[src/rtl/hazard_forward_ctrl.sv]
// Data-hazard unit for the in-order pipeline. It compares ID-stage sources against
// EX/MEM destinations and drives the forwarding selects, stall controls and load-use FSM.
module hazard_forward_ctrl #(
    parameter int REG_ADDR_W = 5,
    parameter int NUM_SRC    = 2,
    parameter int LOAD_LAT   = 1,
    parameter int CNT_W      = 16
) (
    input  logic                          clk,
    input  logic                          reset,
    input  logic [NUM_SRC*REG_ADDR_W-1:0] id_rs,
    input  logic [NUM_SRC-1:0]            id_rs_used,
    input  logic [REG_ADDR_W-1:0]         ex_rd,
    input  logic                          ex_reg_write,
    input  logic                          ex_mem_read,
    input  logic [REG_ADDR_W-1:0]         mem_rd,
    input  logic                          mem_reg_write,
    input  logic                          flush,
    output logic [2*NUM_SRC-1:0]          fwd_sel,
    output logic                          pc_stall,
    output logic                          ifid_stall,
    output logic                          idex_bubble,
    output logic [CNT_W-1:0]              stall_cnt
);

    localparam int LCNT_W = 4;

    typedef enum logic [0:0] {
        S_IDLE = 1'b0,
        S_WAIT = 1'b1
    } state_t;

    state_t              state_q, state_d;
    logic [LCNT_W-1:0]   lcnt_q, lcnt_d;
    logic [2*NUM_SRC-1:0] fwd_sel_q, fwd_sel_d;
    logic [CNT_W-1:0]    stall_cnt_q, stall_cnt_d;

    logic [NUM_SRC-1:0]  match_ex;
    logic [NUM_SRC-1:0]  match_mem;
    logic                luh;
    logic                stall;

    // x0 is hard-wired zero, so a write to it never produces a hazard.
    always_comb begin
        match_ex  = '0;
        match_mem = '0;
        for (int i = 0; i < NUM_SRC; i++) begin
            match_ex[i]  = id_rs_used[i] && ex_reg_write && (ex_rd != '0) &&
                           (id_rs[i*REG_ADDR_W +: REG_ADDR_W] == ex_rd);
            match_mem[i] = id_rs_used[i] && mem_reg_write && (mem_rd != '0) &&
                           (id_rs[i*REG_ADDR_W +: REG_ADDR_W] == mem_rd);
        end
    end

    assign luh = ex_mem_read && (|match_ex);

    // The IDLE cycle supplies the first stall; WAIT covers the remaining LOAD_LAT-1.
    always_comb begin
        state_d = state_q;
        lcnt_d  = lcnt_q;
        stall   = 1'b0;
        unique case (state_q)
            S_IDLE: begin
                if (luh && !flush) begin
                    stall = 1'b1;
                    if (LOAD_LAT > 1) begin
                        state_d = S_WAIT;
                        lcnt_d  = LCNT_W'(LOAD_LAT - 1);
                    end
                end
            end
            S_WAIT: begin
                if (flush) begin
                    state_d = S_IDLE;
                    lcnt_d  = '0;
                end else begin
                    stall  = 1'b1;
                    lcnt_d = lcnt_q - LCNT_W'(1);
                    if (lcnt_q <= LCNT_W'(1)) begin
                        state_d = S_IDLE;
                        lcnt_d  = '0;
                    end
                end
            end
            default: begin
                state_d = S_IDLE;
                lcnt_d  = '0;
            end
        endcase
        if (!reset) begin
            stall = 1'b0;
        end
    end

    // A stalled or flushed cycle sends a bubble into EX, which needs no forwarding.
    always_comb begin
        fwd_sel_d = '0;
        for (int i = 0; i < NUM_SRC; i++) begin
            if (flush || stall) begin
                fwd_sel_d[2*i +: 2] = 2'b00;
            end else if (match_ex[i] && !ex_mem_read) begin
                fwd_sel_d[2*i +: 2] = 2'b01;
            end else if (match_mem[i]) begin
                fwd_sel_d[2*i +: 2] = 2'b10;
            end else begin
                fwd_sel_d[2*i +: 2] = 2'b00;
            end
        end
    end

    always_comb begin
        stall_cnt_d = stall_cnt_q;
        if (stall && (stall_cnt_q != '1)) begin
            stall_cnt_d = stall_cnt_q + CNT_W'(1);
        end
    end

    always_ff @(posedge clk or negedge reset) begin
        if (!reset) begin
            state_q     <= S_IDLE;
            lcnt_q      <= '0;
            fwd_sel_q   <= '0;
            stall_cnt_q <= '0;
        end else begin
            state_q     <= state_d;
            lcnt_q      <= lcnt_d;
            fwd_sel_q   <= fwd_sel_d;
            stall_cnt_q <= stall_cnt_d;
        end
    end

    assign fwd_sel     = fwd_sel_q;
    assign pc_stall    = stall;
    assign ifid_stall  = stall;
    assign idex_bubble = stall;
    assign stall_cnt   = stall_cnt_q;

endmodule

[config.mk]
export PLATFORM = ihp-sg13g2
export DESIGN_NAME = hazard_forward_ctrl
export DESIGN_NICKNAME = d
export VERILOG_FILES = /design/src/rtl/hazard_forward_ctrl.sv
export SDC_FILE = /design/constraint.sdc
export NUM_CORES = 1
export LEC_CHECK = 0
export BUFFER_PORTS_ARGS = -buffer_cell sg13g2_buf_2
export CAP_MARGIN = 20
export CORE_ASPECT_RATIO = 0.8
export CORE_UTILIZATION = 50
export CTS_CLUSTER_DIAMETER = 60
export CTS_CLUSTER_SIZE = 8
export DETAILED_ROUTE_END_ITERATION = 7
export PLACE_DENSITY = 0.79
export SETUP_SLACK_MARGIN = 0.02
export SLEW_MARGIN = 20
export SYNTH_ARGS = -nofsm -noshare
export SYNTH_HDL_FRONTEND = slang
export SYNTH_SLANG_ARGS = --single-unit
export TNS_END_PERCENT = 5
[constraint.sdc]
create_clock -name clk -period 1.7 [get_ports clk]
set_input_delay 0.425 -clock clk [delete_from_list [all_inputs] [get_ports clk]]
set_output_delay 0.425 -clock clk [all_outputs]
set_load 0.005 [all_outputs]
[ihp-sg13g2_excerpts/config.mk]
# Some lines of ihp-sg13g2/config.mk
# The design's config.mk overrides what is set with ?=.
export DONT_USE_CELLS += \
sg13g2_lgcp_1 \
sg13g2_sighold \
sg13g2_slgcp_1 \
sg13g2_dfrbp_2
export IO_PLACER_V ?= Metal2
export IO_PLACER_H ?= Metal3
export CORE_MARGIN ?= 17.5
export PLACE_DENSITY ?= 0.65
export MIN_ROUTING_LAYER    ?= Metal2
export MAX_ROUTING_LAYER    ?= Metal5
[ihp-sg13g2_excerpts/tech.lef]
# Some lines of ihp-sg13g2/lef/sg13g2_tech.lef
LAYER Metal1
  TYPE ROUTING ;
  DIRECTION HORIZONTAL ;
  PITCH 0.42 ;
  WIDTH 0.16 ;
END Metal1
LAYER Metal2
  TYPE ROUTING ;
  DIRECTION VERTICAL ;
  PITCH 0.48 ;
  WIDTH 0.20 ;
END Metal2
LAYER Metal3
  TYPE ROUTING ;
  DIRECTION HORIZONTAL ;
  PITCH 0.42 ;
  WIDTH 0.20 ;
END Metal3
LAYER Metal4
  TYPE ROUTING ;
  DIRECTION VERTICAL ;
  PITCH 0.48 ;
  WIDTH 0.20 ;
END Metal4
LAYER Metal5
  TYPE ROUTING ;
  DIRECTION HORIZONTAL ;
  PITCH 0.42 ;
  WIDTH 0.20 ;
END Metal5
# Some lines of ihp-sg13g2/lef/sg13g2_stdcell.lef
SITE CoreSite
  CLASS CORE ;
  SIZE 0.48 BY 3.78 ;
END CoreSite
[ihp-sg13g2_excerpts/setRC.tcl]
# Some lines of ihp-sg13g2/setRC.tcl
# kohm/um and pF/um, for estimates until the routed wires are extracted.
set_layer_rc -layer Metal2 -resistance 2.53519E-03 -capacitance 1.69121E-04
set_layer_rc -layer Metal3 -resistance 1.54329E-03 -capacitance 1.82832E-04
set_layer_rc -layer Metal4 -resistance 6.31424E-04 -capacitance 1.66454E-04
set_layer_rc -layer Metal5 -resistance 6.84051E-04 -capacitance 8.57431E-05
set_wire_rc -signal -resistance 2.07259E-03 -capacitance 1.73072E-04
set_wire_rc -clock -resistance 2.48603E-03 -capacitance 1.44812E-04
[ihp-sg13g2_excerpts/cells.lib]
/* An excerpt, not the whole library; the values are those that the flow read. Cells: for some kinds
   of gate, the type with the most total area after synthesis. Some cells of the worst setup path
   after layout are included. Some of that path's arcs have their delay table, in full. Where
   several tables fit an arc's edges, the slowest sets its delay; tables that set no delay on this
   path are left out. Other cells, attributes and tables are omitted. */
/* ihp-sg13g2/lib/sg13g2_stdcell_typ_1p20V_25C.lib */
library (sg13g2_stdcell_typ_1p20V_25C) {
  delay_model : table_lookup;
  capacitive_load_unit (1,pf);
  leakage_power_unit : "1pW";
  time_unit : "1ns";
  voltage_unit : "1V";
  nom_temperature : 25;
  nom_voltage : 1.2;
  operating_conditions (sg13g2_stdcell_typ_1p20V_25C) {
    process : 1;
    temperature : 25;
    voltage : 1.2;
  }
  lu_table_template (TIMING_DELAY_7x7ds1) {
    variable_1 : input_net_transition;
    variable_2 : total_output_net_capacitance;
  }
  cell (sg13g2_a22oi_1) {
    area : 10.8486;
    pin (Y) {
      direction : "output";
      function : "!((A1*A2)+(B1*B2))";
      timing () {
        related_pin : "A1";
        timing_sense : negative_unate;
        timing_type : combinational;
        when : "(A2 * B1)";
        cell_fall (TIMING_DELAY_7x7ds1) {
          index_1 ("0.0186, 0.0966, 0.174, 0.3294, 0.6408, 1.263, 2.5074");
          index_2 ("0.001, 0.0234, 0.039, 0.0648, 0.108, 0.18, 0.3");
          values ( \
            "0.0444888, 0.13967, 0.203851, 0.309468, 0.486088, 0.779738, 1.26916", \
            "0.0760862, 0.181709, 0.246306, 0.351995, 0.528418, 0.822452, 1.31172", \
            "0.0964667, 0.219119, 0.286968, 0.394017, 0.570446, 0.864198, 1.35382", \
            "0.125164, 0.278817, 0.357611, 0.473245, 0.653671, 0.947439, 1.43627", \
            "0.165257, 0.368365, 0.467166, 0.605635, 0.80794, 1.11461, 1.60538", \
            "0.218782, 0.495993, 0.626001, 0.805434, 1.05386, 1.40935, 1.93562", \
            "0.289321, 0.667657, 0.847273, 1.08691, 1.41549, 1.86299, 2.49097" \
          );
        }
      }
    }
    pin (A1) {
      direction : "input";
      capacitance : 0.00310361;
    }
    pin (A2) {
      direction : "input";
      capacitance : 0.00309569;
    }
    pin (B1) {
      direction : "input";
      capacitance : 0.00303787;
    }
    pin (B2) {
      direction : "input";
      capacitance : 0.00301539;
    }
  }
  cell (sg13g2_and4_1) {
    area : 14.5152;
    cell_leakage_power : 151.909;
    pin (X) {
      direction : "output";
      function : "(A*B*C*D)";
    }
    pin (A) {
      direction : "input";
      capacitance : 0.00236977;
    }
    pin (B) {
      direction : "input";
      capacitance : 0.00249579;
    }
    pin (C) {
      direction : "input";
      capacitance : 0.00249119;
    }
    pin (D) {
      direction : "input";
      capacitance : 0.00249915;
    }
  }
  cell (sg13g2_buf_16) {
    area : 45.36;
    pin (X) {
      direction : "output";
      function : "A";
      timing () {
        related_pin : "A";
        timing_sense : positive_unate;
        timing_type : combinational;
        cell_fall (TIMING_DELAY_7x7ds1) {
          index_1 ("0.0186, 0.0966, 0.174, 0.3294, 0.6408, 1.263, 2.5074");
          index_2 ("0.001, 0.3744, 0.624, 1.0368, 1.728, 2.88, 4.8");
          values ( \
            "0.0631229, 0.12956, 0.165312, 0.223308, 0.320019, 0.480939, 0.749005", \
            "0.100157, 0.167888, 0.203552, 0.261638, 0.358405, 0.519348, 0.78702", \
            "0.124746, 0.194519, 0.230303, 0.288416, 0.385101, 0.546034, 0.813954", \
            "0.160312, 0.234926, 0.270804, 0.328902, 0.425571, 0.586231, 0.854067", \
            "0.208986, 0.292811, 0.329244, 0.386726, 0.482565, 0.643289, 0.910704", \
            "0.26891, 0.367907, 0.406347, 0.464199, 0.560185, 0.719694, 0.985989", \
            "0.346639, 0.465055, 0.50836, 0.569306, 0.66554, 0.826143, 1.0922" \
          );
        }
      }
    }
    pin (A) {
      direction : "input";
      capacitance : 0.0170499;
    }
  }
  cell (sg13g2_dfrbpq_1) {
    area : 48.9888;
    cell_leakage_power : 510.516;
    pin (Q) {
      direction : "output";
      function : "IQ";
    }
    pin (CLK) {
      direction : "input";
      capacitance : 0.00276968;
    }
    pin (D) {
      direction : "input";
      capacitance : 0.00141962;
    }
    pin (RESET_B) {
      direction : "input";
      capacitance : 0.00508666;
    }
    ff (IQ,IQN) {
      clear : "RESET_B'";
      clocked_on : "CLK";
      next_state : "D";
    }
  }
  cell (sg13g2_nand4_1) {
    area : 10.8864;
    cell_leakage_power : 91.5718;
    pin (Y) {
      direction : "output";
      function : "!(A*B*C*D)";
    }
    pin (A) {
      direction : "input";
      capacitance : 0.00287103;
    }
    pin (B) {
      direction : "input";
      capacitance : 0.00301034;
    }
    pin (C) {
      direction : "input";
      capacitance : 0.00302907;
    }
    pin (D) {
      direction : "input";
      capacitance : 0.00299934;
    }
  }
  cell (sg13g2_nor4_2) {
    area : 21.7728;
    pin (Y) {
      direction : "output";
      function : "!(A+B+C+D)";
      timing () {
        related_pin : "A";
        timing_sense : negative_unate;
        timing_type : combinational;
        cell_rise (TIMING_DELAY_7x7ds1) {
          index_1 ("0.0186, 0.0966, 0.174, 0.3294, 0.6408, 1.263, 2.5074");
          index_2 ("0.001, 0.0468, 0.078, 0.1296, 0.216, 0.36, 0.6");
          values ( \
            "0.111204, 0.386114, 0.570494, 0.875226, 1.38517, 2.23498, 3.65122", \
            "0.13666, 0.41212, 0.597162, 0.9026, 1.41326, 2.26325, 3.67965", \
            "0.153314, 0.431654, 0.616906, 0.92241, 1.43355, 2.28362, 3.69974", \
            "0.175937, 0.465974, 0.651832, 0.95763, 1.47227, 2.31937, 3.73643", \
            "0.202236, 0.523651, 0.715443, 1.02435, 1.53574, 2.3867, 3.80406", \
            "0.226634, 0.61119, 0.819002, 1.14323, 1.66535, 2.51877, 3.93516", \
            "0.251214, 0.738489, 0.981652, 1.3404, 1.89618, 2.77534, 4.20275" \
          );
        }
      }
    }
    pin (A) {
      direction : "input";
      capacitance : 0.00575888;
    }
    pin (B) {
      direction : "input";
      capacitance : 0.00571716;
    }
    pin (C) {
      direction : "input";
      capacitance : 0.00567206;
    }
    pin (D) {
      direction : "input";
      capacitance : 0.00553397;
    }
  }
  cell (sg13g2_o21ai_1) {
    area : 9.072;
    cell_leakage_power : 126.64;
    pin (Y) {
      direction : "output";
      function : "!((A1+A2)*B1)";
    }
    pin (A1) {
      direction : "input";
      capacitance : 0.00337155;
    }
    pin (A2) {
      direction : "input";
      capacitance : 0.0033406;
    }
    pin (B1) {
      direction : "input";
      capacitance : 0.00320963;
    }
  }
  cell (sg13g2_xnor2_1) {
    area : 14.5152;
    cell_leakage_power : 194.767;
    pin (Y) {
      direction : "output";
      function : "!(A^B)";
    }
    pin (A) {
      direction : "input";
      capacitance : 0.00562179;
    }
    pin (B) {
      direction : "input";
      capacitance : 0.00508831;
    }
  }
}
=== Word-level counts from Yosys, hierarchy flattened ===
Index checks and enable logic that the tools add are counted.

* Register bits after elaboration: 25
* Logic and storage cells: 51

* Add/sub/neg operators: 2
* Magnitude comparators: 1
* Equality and inequality tests: 5
* Multiplexer cells: 15
* Bitwise gates (word level): 1
* Reduce and logical (&&, ||, !) cells: 23

{| class="wikitable"
|+ Operators by type and width
! operator !! number
|-
| $eq 5x5->1 || 4
|-
| $logic_and 1x1->1 || 17
|-
| $add 16x1->16 const B || 1
|-
| $ne 16x16->1 const B || 1
|-
| $mux 2 || 6
|-
| $reduce_bool 5->1 || 2
|-
| $mux 4 || 2
|-
| $mux 1 || 6
|-
| $le 4x1->1 const B || 1
|-
| $sub 4x1->4 const B || 1
|-
| $logic_not 1->1 || 2
|-
| $pmux 1 s2 || 1
|-
| $reduce_or 2->1 || 1
|-
| $logic_or 1x1->1 || 1
|-
| $not 1->1 || 1
|}

=== Longest topological paths before layout ===
* Depth after elaboration: 11
* Depth in mapped cells: 8
* Depth with buffers taken out: 6

=== Least setup slack after synthesis ===
Ideal clock, no wire load.

* Path kind: input to output
* Start point: in ex_rd[4]
* End point: out ifid_stall
* Data arrival time: 1.234 ns
* Data required time: 1.275 ns
* Path slack: 0.041 ns
* Stages on the path: 6
* Path through: xor2_1 > nor4_2 > a22oi_1 > o21ai_1 > and2_1 > buf_1

* Word-level cells in the longest chain between the ends: 9
* Elaborated cells between the ends (all ways): 13

{| class="wikitable"
|+ Ends and longest elaborated chain
! what !! line !! text
|-
| from (decl) || 13 || <nowiki>input logic [REG_ADDR_W-1:0] ex_rd,</nowiki>
|-
| $reduce_bool 5->1 || 48 || <nowiki>match_ex[i] = id_rs_used[i] && ex_reg_write && (ex_rd != '0) &&</nowiki>
|-
| $logic_and 1x1->1 (2 in a row) || 48 ||
|-
| $reduce_or 2->1 * || 55 || <nowiki>assign luh = ex_mem_read && (|match_ex);</nowiki>
|-
| $logic_and 1x1->1 * || 55 ||
|-
| $logic_and 1x1->1 * || 64 || <nowiki>if (luh && !flush) begin</nowiki>
|-
| $mux 1 * || 64 ||
|-
| $pmux 1 s2 * || 62 || <nowiki>unique case (state_q)</nowiki>
|-
| $mux 1 * || 90 || <nowiki>if (!reset) begin</nowiki>
|-
| to (decl) || 21 || <nowiki>output logic ifid_stall,</nowiki>
|}

Mark *: on every way between the ends. The rest lies on a longest branch, timed or not.

=== Final worst setup path ===
* Start point: in id_rs[4]
* End point: out pc_stall

* Word-level cells in the longest chain between the ends: 8

{| class="wikitable"
|+ Ends and longest elaborated chain
! what !! line !! text
|-
| from (decl) || 11 || <nowiki>input logic [NUM_SRC*REG_ADDR_W-1:0] id_rs,</nowiki>
|-
| $eq 5x5->1 || 49 || <nowiki>(id_rs[i*REG_ADDR_W +: REG_ADDR_W] == ex_rd);</nowiki>
|-
| $logic_and 1x1->1 || 48 ||
|-
| $reduce_or 2->1 || 55 ||
|-
| $logic_and 1x1->1 || 55 ||
|-
| $logic_and 1x1->1 || 64 ||
|-
| $mux 1 || 64 ||
|-
| $pmux 1 s2 || 62 ||
|-
| $mux 1 || 90 ||
|-
| to (decl) || 20 || <nowiki>output logic pc_stall,</nowiki>
|}

No other way between the ends.

=== The excerpt's cells in the synthesized netlist ===
{| class="wikitable"
|+ Cells by type
! library cell !! number !! area of all instances (um^2)
|-
| dfrbpq_1 || 25 || 1224.7
|-
| xnor2_1 || 17 || 246.8
|-
| nand4_1 || 11 || 119.8
|-
| o21ai_1 || 9 || 81.6
|-
| and4_1 || 5 || 72.6
|-
| nor4_2 || 2 || 43.5
|-
| a22oi_1 || 1 || 10.8
|-
| other types (19) || 69 || 723.9
|-
| all cells || 139 || 2523.8
|}

=== Cell delays on the worst setup path of the routed design ===
With extracted wires. A load is pins plus wire; the timer also models wire resistance, so a delay can differ from the table's value at that load.

* Path kind: input to output
* Input arrival: 0.4250 ns

{| class="wikitable"
|+ Arc by arc
! library cell !! pins !! edge in and out !! wire delay to the input (ns) !! slew at the input (ns) !! fanout !! output load (pF) !! arc delay (ns)
|-
| buf_16 || A -> X || fall -> fall || 0.0007 || 0.0014 || 2 || 0.0190 || 0.0581
|-
| xor2_1 || A -> X || fall -> fall || 0.0002 || 0.0189 || 1 || 0.0078 || 0.1065
|-
| nor4_2 || A -> Y || fall -> rise || 0.0001 || 0.0636 || 2 || 0.0093 || 0.1757
|-
| a22oi_1 || A1 -> Y || rise -> fall || 0.0001 || 0.1393 || 2 || 0.0093 || 0.1298
|-
| o21ai_1 || A2 -> Y || fall -> rise || 0.0001 || 0.0937 || 2 || 0.0099 || 0.1522
|-
| and2_2 || A -> X || rise -> rise || 0.0001 || 0.1352 || 3 || 0.0149 || 0.1555
|-
| buf_2 || A -> X || rise -> rise || 0.0002 || 0.0502 || 1 || 0.0093 || 0.0840
|}

* Data arrival time: 1.2884 ns
* Data required time: 1.2750 ns
* Path slack: -0.0134 ns

==> results summary <==
The worst relative slew slack came out at 90.7%. The total area of sequential cells is 1220 µm². The count of nets left with antenna violations once routing finished came out at 0. The residual DRC count is 0. The part of the total power dissipated in sequential elements came out at 69.1%.

Detailed placement finished with a half-perimeter wire length of 4250 µm. The least setup slack across all paths after layout came out at -0.0134 ns. The power spent charging and discharging nets came out at 189 µW.

The number of warnings reported in the yosys synthesis log is 1. Across the run, the number of max-cap violations was 0. The worst slack at placement came out at 0.0156 ns. The clock latency of the later-clocked register in the worst-skew pair came out at 0.19 ns. The total standard cell area after synthesis came out at 2520 µm². The time the worst path needs with I/O delays and setup came out at 1.71 ns.

On the worst path, the slowest cell contributes a delay of 0.18 ns. The count of final hold-check violations is 0. Leaving out fill and tap cells, the most frequent cell in the layout is sg13g2_buf_2. The count of nets after finishing came out at 233.

The max-fanout violation count was 0. The average routed wire per standard cell came out at 28.0 µm. The post-synthesis register bit count came out at 25. In this run the worst hold path is classified as reg2reg. Counting instances, the worst hold path has a depth of 1. The die is 114 µm wide. The final weighted congestion in routability-driven placement is 0.455. The terminating pin of the worst hold path is lcnt_q[3]. The starting utilization of the core area is 53.0%. The growth of design area from synthesis to finish is 31.5%.

The proportion of layout cells with a drive suffix above 1 is 29.1%. The die area came out at 11,300 µm². The number of pins exceeding their max-slew limit in the final report is 0.

The number of buffers added on ports came out at 50. The largest voltage drop on the vdd net came out at 2.93 mV. The net count of the mapped netlist is 167. The multi-input combinational cell area came out at 1250 µm². TritonCTS built the clock tree.

The routed wire length came out at 5760 µm. Leaving out fill and tap cells, the most frequent cells in the layout are sg13g2_buf_2, sg13g2_dfrbpq_1, sg13g2_xor2_1, sg13g2_xnor2_1, sg13g2_buf_1. Across the placement rows, the number of tap cells is 0.

The slew at the pin closest to its max-slew limit is 0.234 ns. By startpoint and endpoint, the worst setup path is classified as in2out. The wire length of the first global-routing pass is 7830 µm. The period utilization is 101%. The total congestion overflow came out at 0.

The worst register-to-register path ends at stall_cnt[6]. Counting cells, the worst reg-to-reg path comes to 7. The net switching share of the total power is 16.0%.

After floorplanning, the core was divided into 16 placement rows. The setup TNS came out at -0.0380 ns. Ranked by total cell area, the synthesized netlist is headed by sg13g2_dfrbpq_1, sg13g2_xnor2_1, sg13g2_xor2_1. The cell leakage power came out at 0.118 µW.

The clock-pin slew reported for the worst setup and hold paths after clock tree synthesis came out at 0.05 ns. Using the TritonRoute via totals, the vias-per-cell ratio works out to 6.17. The top cell type by area accounts for 48.5% of the synthesized area. The highest net fanout along the worst path is 3.

The maximum number of pins on one net before global-route repair came out at 9. In this run, distinct cell masters in the synthesized netlist total 26. The design internal power is 991 µW. The number of global-route vias before repair was 1,219. The violation count after the first detailed-routing iteration came out at 66. Measured on the finished design, the core utilization comes to 69.7%. The startpoint identified for the worst register-to-register timing path is stall_cnt[1].

The die is 98.5 µm tall. The start point of the worst min-delay path is lcnt_q[3]. The final reports fail on negative setup slack. Clock tree synthesis selected as its root buffer the cell sg13g2_buf_4. The share of total power dissipated in combinational logic is 10.5%. The maximum achievable frequency is 0.584 GHz. The number of clock sinks came out at 25. The core box area is 4760 µm².

Setup repair after global routing could not meet its margin everywhere. For flop-to-flop paths, the worst setup slack is 0.24 ns. The initial antenna violation count is 0.

At the worst endpoint, the arrival time is 1.29 ns. The CTS H-tree depth is 2. Of all cell types, the one taking the most synthesized area is sg13g2_dfrbpq_1.

The power density over cell area is 356 nW/µm². The number of buffers and inverters on the critical path is 2. The data required time at the worst endpoint is 1.27 ns. The buffer levels on the longest clock path came out at 2.

The family with the most delay on the worst path is simple AND/OR/NAND/NOR gates. Walking the worst path, the cells encountered are buf_16, xor2_1, nor4_2, a22oi_1, o21ai_1, and2_2, buf_2. The clock power share came out at 20.3%. The kind of end point of the critical path is an output pin. The top-level I/O count is 51.

The cell count after synthesis came out at 139. The average cell area after synthesis came out at 18.2 µm². The total of endpoints with negative setup slack in the final report came out at 3. The number of optimization iterations in the first detailed-route pass is 4.

Clock skew on the completed layout was measured at 0.00793 ns. The antenna diode count is 0. The run finished, with violations left. Summing the sequential cell areas from Yosys gives 48.5% of the chip area.

The depth of the critical timing path with buffers and inverters included is 7. For this block, the via count after detailed routing is 1,272. The critical path startpoint category is an input port. The number of clock buffers inserted by TritonCTS is 5. Fill cells in the final layout number 211. For this design, the slowest cell found on the critical path is sg13g2_nor4_2. Global routing used 6.31% of the available tracks across all layers.
[cell families after synthesis]
| kind of cell | synth area share (%) |
|---|---|
| simple gates | 24.4 |
| xor+xnor | 19.6 |
| flops | 48.5 |
| compound gates | 4.67 |
| buf+inv | 2.16 |
| mux | 0.719 |
[synthesized netlist by cell type]
master and instances:
sg13g2_nand2_1 8, sg13g2_nand2b_1 1, sg13g2_and4_1 5, sg13g2_and3_1 1
sg13g2_buf_2 2, sg13g2_buf_1 2, sg13g2_o21ai_1 9, sg13g2_and2_1 7
sg13g2_a21o_1 2, sg13g2_nor2b_2 1, sg13g2_nand4_1 11, sg13g2_a22oi_1 1
sg13g2_and2_2 1, sg13g2_inv_1 4, sg13g2_or3_1 1, sg13g2_nand3_1 7
sg13g2_xnor2_1 17, sg13g2_nor4_2 2, sg13g2_xor2_1 17, sg13g2_or4_1 1
sg13g2_nor2b_1 4, sg13g2_mux2_1 1, sg13g2_dfrbpq_1 25, sg13g2_nor4_1 4
sg13g2_nor2_1 2, sg13g2_nor3_1 3
[per-layer routing]
layer / wire (µm) / global-route usage [%] / vias up
Metal1: - / - / 643
Metal2: 3420 / 17.1 / 592
Metal3: 2170 / 9.13 / 37
Metal4: 172 / 0 / 0
Metal5: 0 / 0 / -
[stage by stage]
stage	power [µW]	instance area, µm²	hold slack (ns)	cells
floorplan	869	2520	0.254	139
global placement	921	3010	0.268	194
detailed placement	925	3010	0.267	194
CTS	1160	3110	0.283	203
global route	1220	3320	0.297	206
finish	1180	3320	0.280	206
[power groups by stage]
| stage | clock (µW) | combinational [µW] | sequential (µW) |
|---|---|---|---|
| after floorplan | 0 | 43.8 | 826 |
| after global placement | 0 | 94.8 | 826 |
| after detailed placement | 0 | 98.8 | 827 |
| after CTS | 244 | 99.4 | 816 |
| after global routing | 272 | 134 | 816 |
| final | 240 | 124 | 816 |
[sequential cells by signal (all words and copies together), names as in the netlist]
register and flops:
stall_cnt 16, fwd_sel 4, lcnt_q 4, state_q 1
[worst reg2reg max path, stage by stage, from the launching register on]
cell and delay, ns:
sg13g2_dfrbpq_1 0.24, sg13g2_and4_1 0.27, sg13g2_nand4_1 0.24, sg13g2_nand4_1 0.12, sg13g2_o21ai_1 0.11, sg13g2_buf_1 0.15
sg13g2_nand3_1 0.10, sg13g2_xnor2_1 0.10
[worst max-delay path by stage]
stage / slack, ns / startpoint / to
after floorplan: 0.04 / ex_rd[4] / ifid_stall
after global placement: 0.03 / ex_rd[4] / idex_bubble
after detailed placement: 0.02 / ex_rd[4] / pc_stall
after CTS: 0.02 / ex_rd[4] / pc_stall
after global routing: -0.05 / id_rs[4] / pc_stall
final: -0.01 / id_rs[4] / pc_stall
[layout make-up]
| type | instances | area share, % |
|---|---|---|
| Sequential cell | 25 | 36.9 |
| Clock buffer | 5 | 2.19 |
| Multi-Input combinational cell | 106 | 37.6 |
| Inverter | 4 | 0.656 |
| Timing Repair Buffer | 63 | 22.2 |
| Clock inverter | 3 | 0.492 |
[repair_timing]
action,in CTS,in global routing
hold buffers,0,0
setup buffers,1,3
setup endpoints to repair,3,3
pin swaps,1,9
resized for setup,0,13
hold endpoints to repair,0,0
Power figures use the tool's default switching activity.
